[config.mk]
export PLATFORM = ihp-sg13g2
export DESIGN_NAME = network_layer_tx
export DESIGN_NICKNAME = d
export VERILOG_FILES = /design/src/rtl/ip_pkg.sv /design/src/rtl/ip_hdr_checksum.sv /design/src/rtl/network_layer_tx.sv
export SDC_FILE = /design/constraint.sdc
export NUM_CORES = 1
export LEC_CHECK = 0
export ABC_AREA = 1
export BUFFER_PORTS_ARGS = -buffer_cell sg13g2_buf_2
export CAP_MARGIN = 15
export CORE_MARGIN = 20
export CORE_UTILIZATION = 60
export CTS_CLUSTER_SIZE = 7
export DETAILED_ROUTE_END_ITERATION = 6
export GPL_ROUTABILITY_DRIVEN = 0
export PLACE_DENSITY = 0.88
export SKIP_CTS_REPAIR_TIMING = 1
export SYNTH_ARGS = -nofsm -noshare
export SYNTH_HDL_FRONTEND = slang
export SYNTH_SLANG_ARGS = --single-unit
[constraint.sdc]
create_clock -name clk -period 3.1 [get_ports clk]
set_clock_uncertainty 0.1 [all_clocks]
set_input_delay 0.465 -clock clk [delete_from_list [all_inputs] [get_ports clk]]
set_output_delay 0.465 -clock clk [all_outputs]
set_load 0.01 [all_outputs]
[src/rtl/ip_pkg.sv]
// Shared IPv4 constants, framer state encoding and the ones-complement fold
// used by header checksum logic on both the TX and RX sides.
package ip_pkg;

  localparam logic [3:0]  IPV4_VERSION     = 4'd4;
  localparam logic [3:0]  IPV4_IHL         = 4'd5;
  localparam int          IPV4_HDR_WORDS   = 5;
  localparam logic [7:0]  IP_PROT_UDP      = 8'd17;
  localparam logic [15:0] ETH_TYPE_IPV4    = 16'h0800;
  localparam logic [15:0] IPV4_MAX_PAYLOAD = 16'd65515;

  localparam logic [1:0] S_IDLE = 2'd0;
  localparam logic [1:0] S_CALC = 2'd1;
  localparam logic [1:0] S_HDR  = 2'd2;
  localparam logic [1:0] S_PAY  = 2'd3;

  // Adds the carry nibble back into the low 16 bits; the result may still carry.
  function automatic logic [19:0] ones_fold(input logic [19:0] x);
    return {4'h0, x[15:0]} + {16'h0000, x[19:16]};
  endfunction

endpackage

[src/rtl/ip_hdr_checksum.sv]
// Combinational IPv4 header checksum: ones-complement sum of ten 16-bit words,
// inverted. Word 0 sits in the top 16 bits of i_hdr.
module ip_hdr_checksum
  import ip_pkg::*;
(
  input  logic [159:0] i_hdr,
  output logic [15:0]  o_csum
);

  logic [19:0] w_sum;
  logic [15:0] w_folded;

  always_comb begin
    w_sum = '0;
    for (int i = 0; i < 10; i++) begin
      w_sum = w_sum + {4'h0, i_hdr[i*16 +: 16]};
    end
    w_folded = 16'(ones_fold(ones_fold(w_sum)));
  end

  assign o_csum = ~w_folded;

endmodule

[src/rtl/network_layer_tx.sv]
// IPv4 transmit framer: 5-word header followed by the payload stream.
// Define IPTX_CHECKSUM_EN to add the CALC cycle and a real header checksum.
module network_layer_tx
  import ip_pkg::*;
#(
  parameter logic [7:0] TTL = 8'd64,
  parameter bit         DF  = 1'b1,
  parameter logic [7:0] TOS = 8'h00
) (
  input  logic        clk,
  input  logic        rst_n,
  input  logic        tx_req,
  input  logic [15:0] tx_len,
  input  logic [7:0]  tx_prot,
  input  logic [31:0] src_ip,
  input  logic [31:0] dst_ip,
  output logic        tx_busy,
  output logic        tx_err,
  output logic [15:0] packet_id_o,
  input  logic [31:0] pl_data,
  input  logic        pl_valid,
  output logic        pl_ready,
  output logic        mac_op_st,
  output logic        mac_op,
  output logic        mac_op_end,
  output logic [31:0] mac_data,
  input  logic        mac_rdy
);

  logic [1:0]  r_state;
  logic [15:0] r_len;
  logic [7:0]  r_prot;
  logic [31:0] r_src;
  logic [31:0] r_dst;
  logic [15:0] r_id;
  logic [15:0] r_rem;
  logic [2:0]  r_hidx;
  logic        r_busy;
  logic        r_err;
  logic        r_op;
  logic        r_st;
  logic        r_end;
  logic [31:0] r_data;

  logic [15:0] w_total;
  logic [15:0] w_csum_field;
  logic [31:0] w_hdr0;
  logic [31:0] w_hdr1;
  logic [31:0] w_hdr2;
  logic [31:0] w_hdr_word;
  logic        w_load_ok;
  logic        w_pl_ready;

  function automatic logic [31:0] last_mask(input logic [31:0] d, input logic [1:0] m);
    case (m)
      2'd1:    return {d[31:24], 24'h000000};
      2'd2:    return {d[31:16], 16'h0000};
      2'd3:    return {d[31:8], 8'h00};
      default: return d;
    endcase
  endfunction

  assign w_total = r_len + 16'd20;
  assign w_hdr0  = {IPV4_VERSION, IPV4_IHL, TOS, w_total};
  assign w_hdr1  = {r_id, 1'b0, DF, 1'b0, 13'h0000};
  assign w_hdr2  = {TTL, r_prot, w_csum_field};

`ifdef IPTX_CHECKSUM_EN
  logic [15:0] r_csum;
  logic [15:0] w_csum;

  ip_hdr_checksum u_csum (
    .i_hdr  ({w_hdr0, w_hdr1, TTL, r_prot, 16'h0000, r_src, r_dst}),
    .o_csum (w_csum)
  );

  assign w_csum_field = r_csum;
`else
  assign w_csum_field = 16'h0000;
`endif

  always_comb begin
    w_hdr_word = w_hdr0;
    case (r_hidx)
      3'd1:    w_hdr_word = w_hdr1;
      3'd2:    w_hdr_word = w_hdr2;
      3'd3:    w_hdr_word = r_src;
      3'd4:    w_hdr_word = r_dst;
      default: w_hdr_word = w_hdr0;
    endcase
  end

  // Output register may take a new word when empty or draining this cycle.
  assign w_load_ok  = !r_op || mac_rdy;
  assign w_pl_ready = (r_state == S_PAY) && (r_rem != 16'd0) && w_load_ok;

  always_ff @(posedge clk or negedge rst_n) begin
    if (!rst_n) begin
      r_state <= S_IDLE;
      r_len   <= '0;
      r_prot  <= '0;
      r_src   <= '0;
      r_dst   <= '0;
      r_id    <= '0;
      r_rem   <= '0;
      r_hidx  <= '0;
      r_busy  <= 1'b0;
      r_err   <= 1'b0;
      r_op    <= 1'b0;
      r_st    <= 1'b0;
      r_end   <= 1'b0;
      r_data  <= '0;
`ifdef IPTX_CHECKSUM_EN
      r_csum  <= '0;
`endif
    end else begin
      r_err <= 1'b0;
      if (r_op && mac_rdy) begin
        r_op  <= 1'b0;
        r_st  <= 1'b0;
        r_end <= 1'b0;
      end
      case (r_state)
        S_IDLE: begin
          if (tx_req) begin
            if (tx_len > IPV4_MAX_PAYLOAD) begin
              r_err <= 1'b1;
            end else begin
              r_len   <= tx_len;
              r_prot  <= tx_prot;
              r_src   <= src_ip;
              r_dst   <= dst_ip;
              r_rem   <= 16'(({1'b0, tx_len} + 17'd3) >> 2);
              r_hidx  <= '0;
              r_busy  <= 1'b1;
`ifdef IPTX_CHECKSUM_EN
              r_state <= S_CALC;
`else
              r_state <= S_HDR;
`endif
            end
          end
        end
`ifdef IPTX_CHECKSUM_EN
        S_CALC: begin
          r_csum  <= w_csum;
          r_state <= S_HDR;
        end
`endif
        S_HDR: begin
          if (w_load_ok) begin
            r_data <= w_hdr_word;
            r_op   <= 1'b1;
            r_st   <= (r_hidx == 3'd0);
            r_end  <= (r_hidx == 3'd4) && (r_rem == 16'd0);
            r_hidx <= r_hidx + 3'd1;
            if (r_hidx == 3'd4) begin
              r_state <= S_PAY;
            end
          end
        end
        S_PAY: begin
          if (pl_valid && w_pl_ready) begin
            r_data <= (r_rem == 16'd1) ? last_mask(pl_data, r_len[1:0]) : pl_data;
            r_op   <= 1'b1;
            r_st   <= 1'b0;
            r_end  <= (r_rem == 16'd1);
            r_rem  <= r_rem - 16'd1;
          end
          // A zero-payload frame also finishes here, after header word 4 drains.
          if (r_op && mac_rdy && r_end) begin
            r_state <= S_IDLE;
            r_busy  <= 1'b0;
            r_id    <= r_id + 16'd1;
          end
        end
        default: r_state <= S_IDLE;
      endcase
    end
  end

  assign tx_busy     = r_busy;
  assign tx_err      = r_err;
  assign packet_id_o = r_id;
  assign pl_ready    = w_pl_ready;
  assign mac_op      = r_op;
  assign mac_op_st   = r_st;
  assign mac_op_end  = r_end;
  assign mac_data    = r_data;

endmodule

==> results of run 1 <==
final cells by class:
cell class	instances	share of cell area (%)
Sequential cell	162	44.1
Inverter	101	3.11
Clock buffer	49	8.35
Clock inverter	2	0.0605
Timing Repair Buffer	260	12.3
Multi-Input combinational cell	561	32.1
routing by layer:
| layer | global-route usage (%) | wire length, um |
|---|---|---|
| Metal5 | 0 | 44 |
| Metal4 | 0.332 | 2080 |
| Metal3 | 17.7 | 14800 |
| Metal2 | 30.3 | 17500 |
metrics by stage:
step | setup slack, ns | hold WS (ns)
after floorplan | 1.35 | 0.157
after global placement | 0.841 | 0.170
after detailed placement | 0.734 | 0.172
after CTS | 0.914 | 0.156
after global routing | 0.701 | 0.149
final | 0.912 | 0.179
synth_stat cells, drive strengths merged, types with 3 or more instances:
| cell type | count |
|---|---|
| and3 | 8 |
| nand3b | 3 |
| a21o | 10 |
| nand2 | 102 |
| inv | 101 |
| nand3 | 39 |
| xnor2 | 15 |
| nand4 | 13 |
| nor3 | 20 |
| nor4 | 5 |
| buf | 41 |
| mux2 | 69 |
| a22oi | 36 |
| a21oi | 71 |
| o21ai | 75 |
| dfrbpq | 162 |
| nand2b | 10 |
| xor2 | 3 |
| nor2 | 60 |
| nor2b | 15 |
| a221oi | 3 |
flip-flops by register name, summed over array words and instances (netlist names):
signal	cells
r_dst	32
tx_err	1
mac_op_st	1
tx_busy	1
mac_op	1
r_hidx	3
mac_op_end	1
r_src	32
r_prot	8
r_rem	16
mac_data	32
r_len	16
packet_id_o	16
r_state	2
where the power goes:
group | switching (uW) | internal (uW)
logic | 911 | 557
clock network | 690 | 1530
registers | 167 | 3370
final timing paths:
path,to,from
setup / recovery,mac_data[0],r_rem[0]
setup reg to reg,mac_data[0],r_rem[0]
hold reg to reg,r_rem[15],r_rem[15]
hold / removal,r_len[1],tx_len[1]
min in group asynchronous,mac_data[22],rst_n
max in group asynchronous,r_dst[30],rst_n
critical path, cell delays in order (launching register included):
cell,delay [ns]
dfrbpq_1,0.20
nor2_2,0.12
nand4_1,0.21
nor2_2,0.15
nand2b_2,0.11
inv_2,0.05
nand2_1,0.09
nand3_1,0.07
inv_1,0.05
nand2_2,0.06
inv_2,0.05
nor2_2,0.16
buf_1,0.21
buf_1,0.22
mux2_1,0.20
cells by family after synthesis:
logic type	share of synthesized area, %
xor gates and xnor gates	1.78
muxes	8.53
buffers and inverters	6.55
AOI/OAI and AO/OA	12.8
and+or+nand+nor	16.2
DFF	54.1
==> flow_summary.ini, run 1 <==
[outcome]
status = finished with violations
violations = max-fanout violations

[placement]
placement.cell_area_um2 = 16500
io_buffers = 178
dp_hpwl_mm = 26.3
dp.cells = 1084

[global_route]
grt_pass1_wl_mm = 52.0
grt_max_degree = 17
track_usage_pct = 11.7
overflow = 0
antenna_found_initial = 0
grt_pass1_vias = 7227

[layout]
fin_nets = 1260
drive_above_1_share_pct = 21.6
areaGrowthSynthToFinish_pct = 22.6
utilization_pct = 76.3
fillers = 923
diodes = 0
layout_common_cells = buf_2 (178), dfrbpq_1 (162), nand2_1 (100), inv_1 (99), buf_1 (82)
multi_input_area_um2 = 5780
regArea_um2 = 7940
layout_commonest_cell = buf_2
fin_area_um2 = 18000
stdcell_count = 1135

[clocking]
insertion_delay_ns = 0.37
cts_tree = built
cts.sinks = 162
numCtsBuffers = 49
htreeDepth = 5
root_buffer = buf_8
cts.clk_slew.worst_paths_ns = 0.03
cts_buffer_depth = 3

[worst_setup_path]
worstSetupPathType = flop to flop
critPathMaxFanout = 7
critPathArrivalTime_ns = 2.33
worstSetupStartpointType = flop
critPathCaptureType = flop
r2r_cells = 14
timing.reg2reg.setup_slack_ns = 0.91
crit_required_ns = 3.25

[yosys]
syn_inst = 865
ys.flop_type = dfrbpq_1
ys_top_cells_by_area = dfrbpq_1 (54%), mux2_1 (8.5%), nand2_1 (4.9%), o21ai_1 (4.6%), a21oi_1 (4.4%)
yosys_warnings = 1
ys_ff_latch = 162
yosysUniqueCellTypes = 32
yosys.area.top_type = dfrbpq_1
synth_area_um2 = 14700
syn-num-nets = 990
seq_area_frac_synth_pct = 54.1
syn_avg_cell_area_um2 = 17.0
synth_top_area_share_pct = 54.1

[sta]
worst_pin_slew_ns = 0.421
setup-tns-final_ns = 0
slew_viol_final = 0
grt_setup_unrepaired = no
min_period_ns = 2.19
fin_crit_sh_pct = 70.6
drv_fanout = 1
hold_viol_final = 0
setup_viol_count_final = 0
relSlewSlack_pct = 83.2
fmax_mhz = 457

[die]
core_region_area_um2 = 23600
n_tap_cell = 0
fp.dieArea_um2 = 38600
io-pin-count = 179
start_util_pct = 62.2
die_h_um = 196
rows = 40
die_w_um = 196

[routing]
detail-route-antenna-nets = 0
num_vias = 7372
drc = 0
drt_wl_total_mm = 34.4
first_pass_iters = 5
post_drt_wl_per_cell_um = 30.3
vias_per_cell = 6.50
drt_iter0_markers = 521

[pwr]
powerDensity_nw_per_um2 = 402
peakVddDrop_v = 0.00644
total_power_uw = 7230
p_leak_uw = 0.496

[hold_path]
holdCritPathClass = input port to flop
hold_depth = 3

[flow_run]
drv_cap = 0
No activity file was read; power rests on OpenSTA's default activity.
==> run 2: changes to the inputs <==
--- a/config.mk
+++ b/config.mk
@@ -9,11 +9,11 @@
 export BUFFER_PORTS_ARGS = -buffer_cell sg13g2_buf_2
 export CAP_MARGIN = 15
 export CORE_MARGIN = 20
-export CORE_UTILIZATION = 60
+export CORE_UTILIZATION = 50
 export CTS_CLUSTER_SIZE = 7
 export DETAILED_ROUTE_END_ITERATION = 6
 export GPL_ROUTABILITY_DRIVEN = 0
-export PLACE_DENSITY = 0.88
+export PLACE_DENSITY = 0.78
 export SKIP_CTS_REPAIR_TIMING = 1
 export SYNTH_ARGS = -nofsm -noshare
 export SYNTH_HDL_FRONTEND = slang
==> constraint.sdc (replaced) <==
create_clock -name clk -period 1.84 [get_ports clk]
set_clock_uncertainty 0.1 [all_clocks]
set_input_delay 0.276 -clock clk [delete_from_list [all_inputs] [get_ports clk]]
set_output_delay 0.276 -clock clk [all_outputs]
set_load 0.01 [all_outputs]
==> run 2 against run 1 <==
The flow still finishes with violations (max-fanout violations); core utilization fell by 7.4 points; combinational power up 92%; maximum frequency up 26%; largest power group unchanged; sequential share of layout area is 3.6 points lower.
==> flow_summary.ini, run 2 (synthesized netlist as in run 1, its figures left out) <==
[sta]
fin_crit_sh_pct = 94.5
setup_viol_count_final = 0
slew_viol_final = 0
hold_ws_ns = 0.0105
relSlewSlack_pct = 82.6
hold_viol_final = 0
min_period_ns = 1.74
drv_fanout = 1
fin_ws_ns = 0.101
worst_pin_slew_ns = 0.437
fmax_mhz = 575

[layout]
diodes = 0
fillers = 1235
regArea_um2 = 7940
layout_commonest_cell = buf_2
stdcell_count = 1243
areaGrowthSynthToFinish_pct = 33.5
utilization_pct = 68.9
drive_above_1_share_pct = 22.1
fin_nets = 1368
layout_common_cells = buf_2 (199), dfrbpq_1 (161), inv_1 (99), nand2_1 (99), buf_1 (91)
multi_input_area_um2 = 5790

[worst_setup_path]
timing.reg2reg.setup_slack_ns = 0.10
cp_cell_sequence = nand2_1 -> nor3_1 -> nand4_1 -> nor3_2 -> nand4_1 -> nor3_2 -> nand4_1 -> nand2_1
crit_required_ns = 1.98
r2r_cells = 8
critPathSlowestCell = dfrbpq_1
critPathMaxFanout = 5
crit_start = packet_id_o[1]
worstSetupPathType = flop to flop
critPathCaptureType = flop
crit_buf_inv = 0
critPathArrivalTime_ns = 1.88
regToRegStartpoint = packet_id_o[1]
worstSetupStartpointType = flop
critPathTopFamily = simple AND/OR/NAND/NOR gates
r2r_end = packet_id_o[15]
critPathMaxStageDelay_ns = 0.23
cpMostUsedCell = nand4_1

[clocking]
numCtsBuffers = 49
root_buffer = buf_8
cts.sinks = 162
insertion_delay_ns = 0.37
cts_tree = built
cts.clk_slew.worst_paths_ns = 0.03
cts_buffer_depth = 3
htreeDepth = 5

[global_route]
antenna_found_initial = 0
grt_max_degree = 17
grt_pass1_vias = 7239
track_usage_pct = 9.83
grt_pass1_wl_mm = 50.1
overflow = 0

[die]
rows = 44
die_w_um = 211
fp.dieArea_um2 = 44700
core_region_area_um2 = 28400
die_h_um = 211
io-pin-count = 179
n_tap_cell = 0
start_util_pct = 51.7

[placement]
io_buffers = 178
dp_hpwl_mm = 26.5
dp.cells = 1109
place_ws_ns = 0.0269

[routing]
routed-wl-metal3_mm = 15.6
detail-route-antenna-nets = 0
num_vias = 7539
vias_per_cell = 6.07
first_pass_iters = 4
post_drt_wl_per_cell_um = 29.1
wl_metal4_mm = 1.38
drc = 0
drt_iter0_markers = 565
wl_metal2_mm = 19.1
drt_wl_total_mm = 36.1

[outcome]
violations = max-fanout violations
status = finished with violations

[hold_path]
min_from = dst_ip[30]
holdCritPathClass = input port to flop
min_to = r_dst[30]
hold_depth = 3

[pwr]
powerDensity_nw_per_um2 = 640
p_leak_uw = 0.724
peakVddDrop_v = 0.0122
total_power_uw = 12500

[flow_run]
drv_cap = 0
[run 2: cell types whose count changed in the layout (fill, tap and decap cells not counted), moves of 2 or more]
cell | before | now
buf_1 | 82 | 91
buf_2 | 178 | 199
buf_4 | 0 | 2
buf_8 | 33 | 36
dlygate4sd3_1 | 0 | 72
[run 2: area by class of cell]
cell class,instances,share of cell area [%]
Timing Repair Buffer,368,19.3
Clock inverter,2,0.0556
Clock buffer,49,7.68
Sequential cell,162,40.5
Multi-Input combinational cell,561,29.6
Inverter,101,2.88
[run 2: power by group]
part | internal [uW] | switching [uW]
registers | 5690 | 284
clock network | 2580 | 1170
logic | 1190 | 1630
total | 9460 | 3080
[run 2: layer usage]
layer	vias to the layer above	part of all wire, %	GRT usage, %
Metal5	-	0.11	0
Metal4	6	3.8	0.119
Metal3	227	43	15.9
Metal2	3495	53	24.3
Metal1	3811	-	-
[run 2: how the worst max path moves through the flow]
| stage | endpoint | slack (ns) | cells after the start |
|---|---|---|---|
| after floorplan | packet_id_o[15] | 0.28 | 8 |
| after global placement | r_rem[12] | 0.12 | 14 |
| after detailed placement | r_rem[12] | 0.03 | 14 |
| after CTS | pl_ready | 0.1 | 9 |
| after global routing | packet_id_o[15] | -0.03 | 8 |
| final | packet_id_o[15] | 0.10 | 8 |
[run 2: metrics by stage]
stage / cell area, um2 / TNS (ns)
finish: 19600 / 0
global route: 19600 / -0.0311
CTS: 18300 / 0
detailed placement: 16800 / 0
global placement: 16800 / 0
floorplan: 14700 / 0
[run 2: worst register-to-register path, stage delays in order (launching register included)]
cell	delay [ns]
dfrbpq_1	0.23
nand2_1	0.10
nor3_1	0.21
nand4_1	0.22
nor3_2	0.13
nand4_1	0.23
nor3_2	0.20
nand4_1	0.15
nand2_1	0.06
==> run 3: changes to the inputs <==
==> constraint.sdc (replaced) <==
create_clock -name clk -period 1.84 [get_ports clk]
set_clock_uncertainty 0.1 [all_clocks]
set_input_delay 0.368 -clock clk [delete_from_list [all_inputs] [get_ports clk]]
set_output_delay 0.368 -clock clk [all_outputs]
set_load 0.01 [all_outputs]
==> run 3 against run 2 <==
The run still ends with max-fanout violations unresolved; flip-flop and latch count unchanged; via count decreased by 7.3%; clock power hardly changed; critical endpoint is now pl_ready; register-to-register slack better by 0.06 ns; maximum frequency down 1.7%; sequential power about the same; non-clock buffer count is 71 lower; cell count shrank 5.7%.
==> flow_summary.ini, run 3 (synthesized netlist as in run 1, its figures left out) <==
[outcome]
status = finished with violations
violations = max-fanout violations

[routing]
drc = 0
drt_iter0_markers = 376
vias_per_cell = 5.97
detail-route-antenna-nets = 0
drt_wl_total_mm = 33.4
first_pass_iters = 5
num_vias = 6992
post_drt_wl_per_cell_um = 28.5

[sta]
hold_ws_ns = 0.0799
slew_viol_final = 0
drv_fanout = 1
fin_crit_sh_pct = 96.2
min_period_ns = 1.77
worst_pin_slew_ns = 0.453
relSlewSlack_pct = 81.9
fmax_mhz = 565
setup_viol_count_final = 0
hold_viol_final = 0
grt_setup_unrepaired = yes

[pwr]
powerDensity_nw_per_um2 = 671
pwr-share-clk_pct = 30.3
p_seq_share_pct = 48.3
p_comb_share_pct = 21.5
sw_frac_of_total_pct = 24.3
p_leak_uw = 0.762
power_switching_uw = 3010
peakVddDrop_v = 0.0132
internal-power_uw = 9370

[layout]
drive_above_1_share_pct = 23.7
multi_input_area_um2 = 5800
diodes = 0
areaGrowthSynthToFinish_pct = 25.7
regArea_um2 = 7940
fin_nets = 1297
utilization_pct = 64.9
fillers = 1359
layout_common_cells = buf_2 (192), dfrbpq_1 (159), nand2_1 (99), inv_1 (97), buf_1 (93)
stdcell_count = 1172
layout_commonest_cell = buf_2

[worst_setup_path]
worstSetupStartpointType = flop
critPathMaxFanout = 4
critPathArrivalTime_ns = 1.30
cp_cell_sequence = nor2_2 -> nand4_1 -> nor2_2 -> nand2b_2 -> inv_2 -> nand2_2 -> nand3_1 -> inv_1 -> buf_2
crit_buf_inv = 3
cpMostUsedCell = nor2_2
critPathTopFamily = simple AND/OR/NAND/NOR gates
crit_required_ns = 1.37
critPathMaxStageDelay_ns = 0.20
worstSetupPathType = flop to output port
critPathSlowestCell = dfrbpq_2
critPathCaptureType = output port

[placement]
dp.cells = 1112
io_buffers = 178
dp_hpwl_mm = 26.7

[die]
die_h_um = 211
n_tap_cell = 0
io-pin-count = 179
rows = 44
die_w_um = 211
core_region_area_um2 = 28400
start_util_pct = 51.7
fp.dieArea_um2 = 44700

[clocking]
numCtsBuffers = 49
cts.clk_slew.worst_paths_ns = 0.03
insertion_delay_ns = 0.37
cts.sinks = 162
cts_tree = built
root_buffer = buf_8
htreeDepth = 5
cts_buffer_depth = 3

[hold_path]
holdCritPathClass = input port to flop

[global_route]
overflow = 0
grt_pass1_vias = 7123
grt_max_degree = 17
track_usage_pct = 9.89
grt_pass1_wl_mm = 50.3
antenna_found_initial = 0

[flow_run]
drv_cap = 0
[run 3: cell type report]
type	count	share of cell area, %
clock buffers	49	8.15
clock inverters	2	0.0590
inverters	101	3.06
multi-input cells	561	31.4
flip-flops and latches	162	43.0
repair buffers	297	14.3
[run 3: metrics by stage]
step | cell area, um2 | worst slack (ns) | setup TNS (ns) | total power [uW]
2_1_floorplan | 14700 | 0.191 | 0 | 7540
3_3_place_gp | 16800 | 0.0830 | 0 | 8540
3_5_place_dp | 16800 | -0.0246 | -0.279 | 8610
4_1_cts | 18400 | -0.0499 | -0.0499 | 12300
5_1_grt | 18500 | -0.0204 | -0.0204 | 12900
6_report | 18500 | 0.0697 | 0 | 12400
[run 3: path summary, 6_finish.rpt]
| kind | startpoint | cells past startpoint | slack [ns] | endpoint |
|---|---|---|---|---|
| setup reg to reg | r_state[1] | 8 | 0.16 | r_rem[1] |
| setup / recovery | r_rem[0] | 9 | 0.07 | pl_ready |
| hold / removal | dst_ip[24] | 3 | 0.08 | r_dst[24] |
| max in group asynchronous | rst_n | 3 | 0.98 | r_dst[20] |
| min in group asynchronous | rst_n | 2 | 0.26 | r_src[25] |
| hold reg to reg | r_rem[15] | 1 | 0.19 | r_rem[15] |
[run 3: worst register-to-register path: cells and delay by family, from the launching register on]
kind,cells,stage delay (ns)
DFF,1,0.20
and+or+nand+nor,3,0.40
AOI/OAI and AO/OA,1,0.06
buffers and inverters,4,0.80
[run 3: power groups by stage]
stage	Clock, uW	Combinational (uW)	Sequential, uW
final	3750	2660	5980
after global routing	3910	2940	6030
after CTS	3740	2630	5970
after detailed placement	0	2610	6000
after global placement	0	2560	5980
after floorplan	0	1550	5990
[run 3: metal layers]
metal	global-route usage, %	vias to the layer above	routed length (um)
Metal5	0	-	1
Metal4	0.327	2	989
Metal3	15.7	155	14900
Metal2	24.5	3146	17500
Metal1	-	3689	-
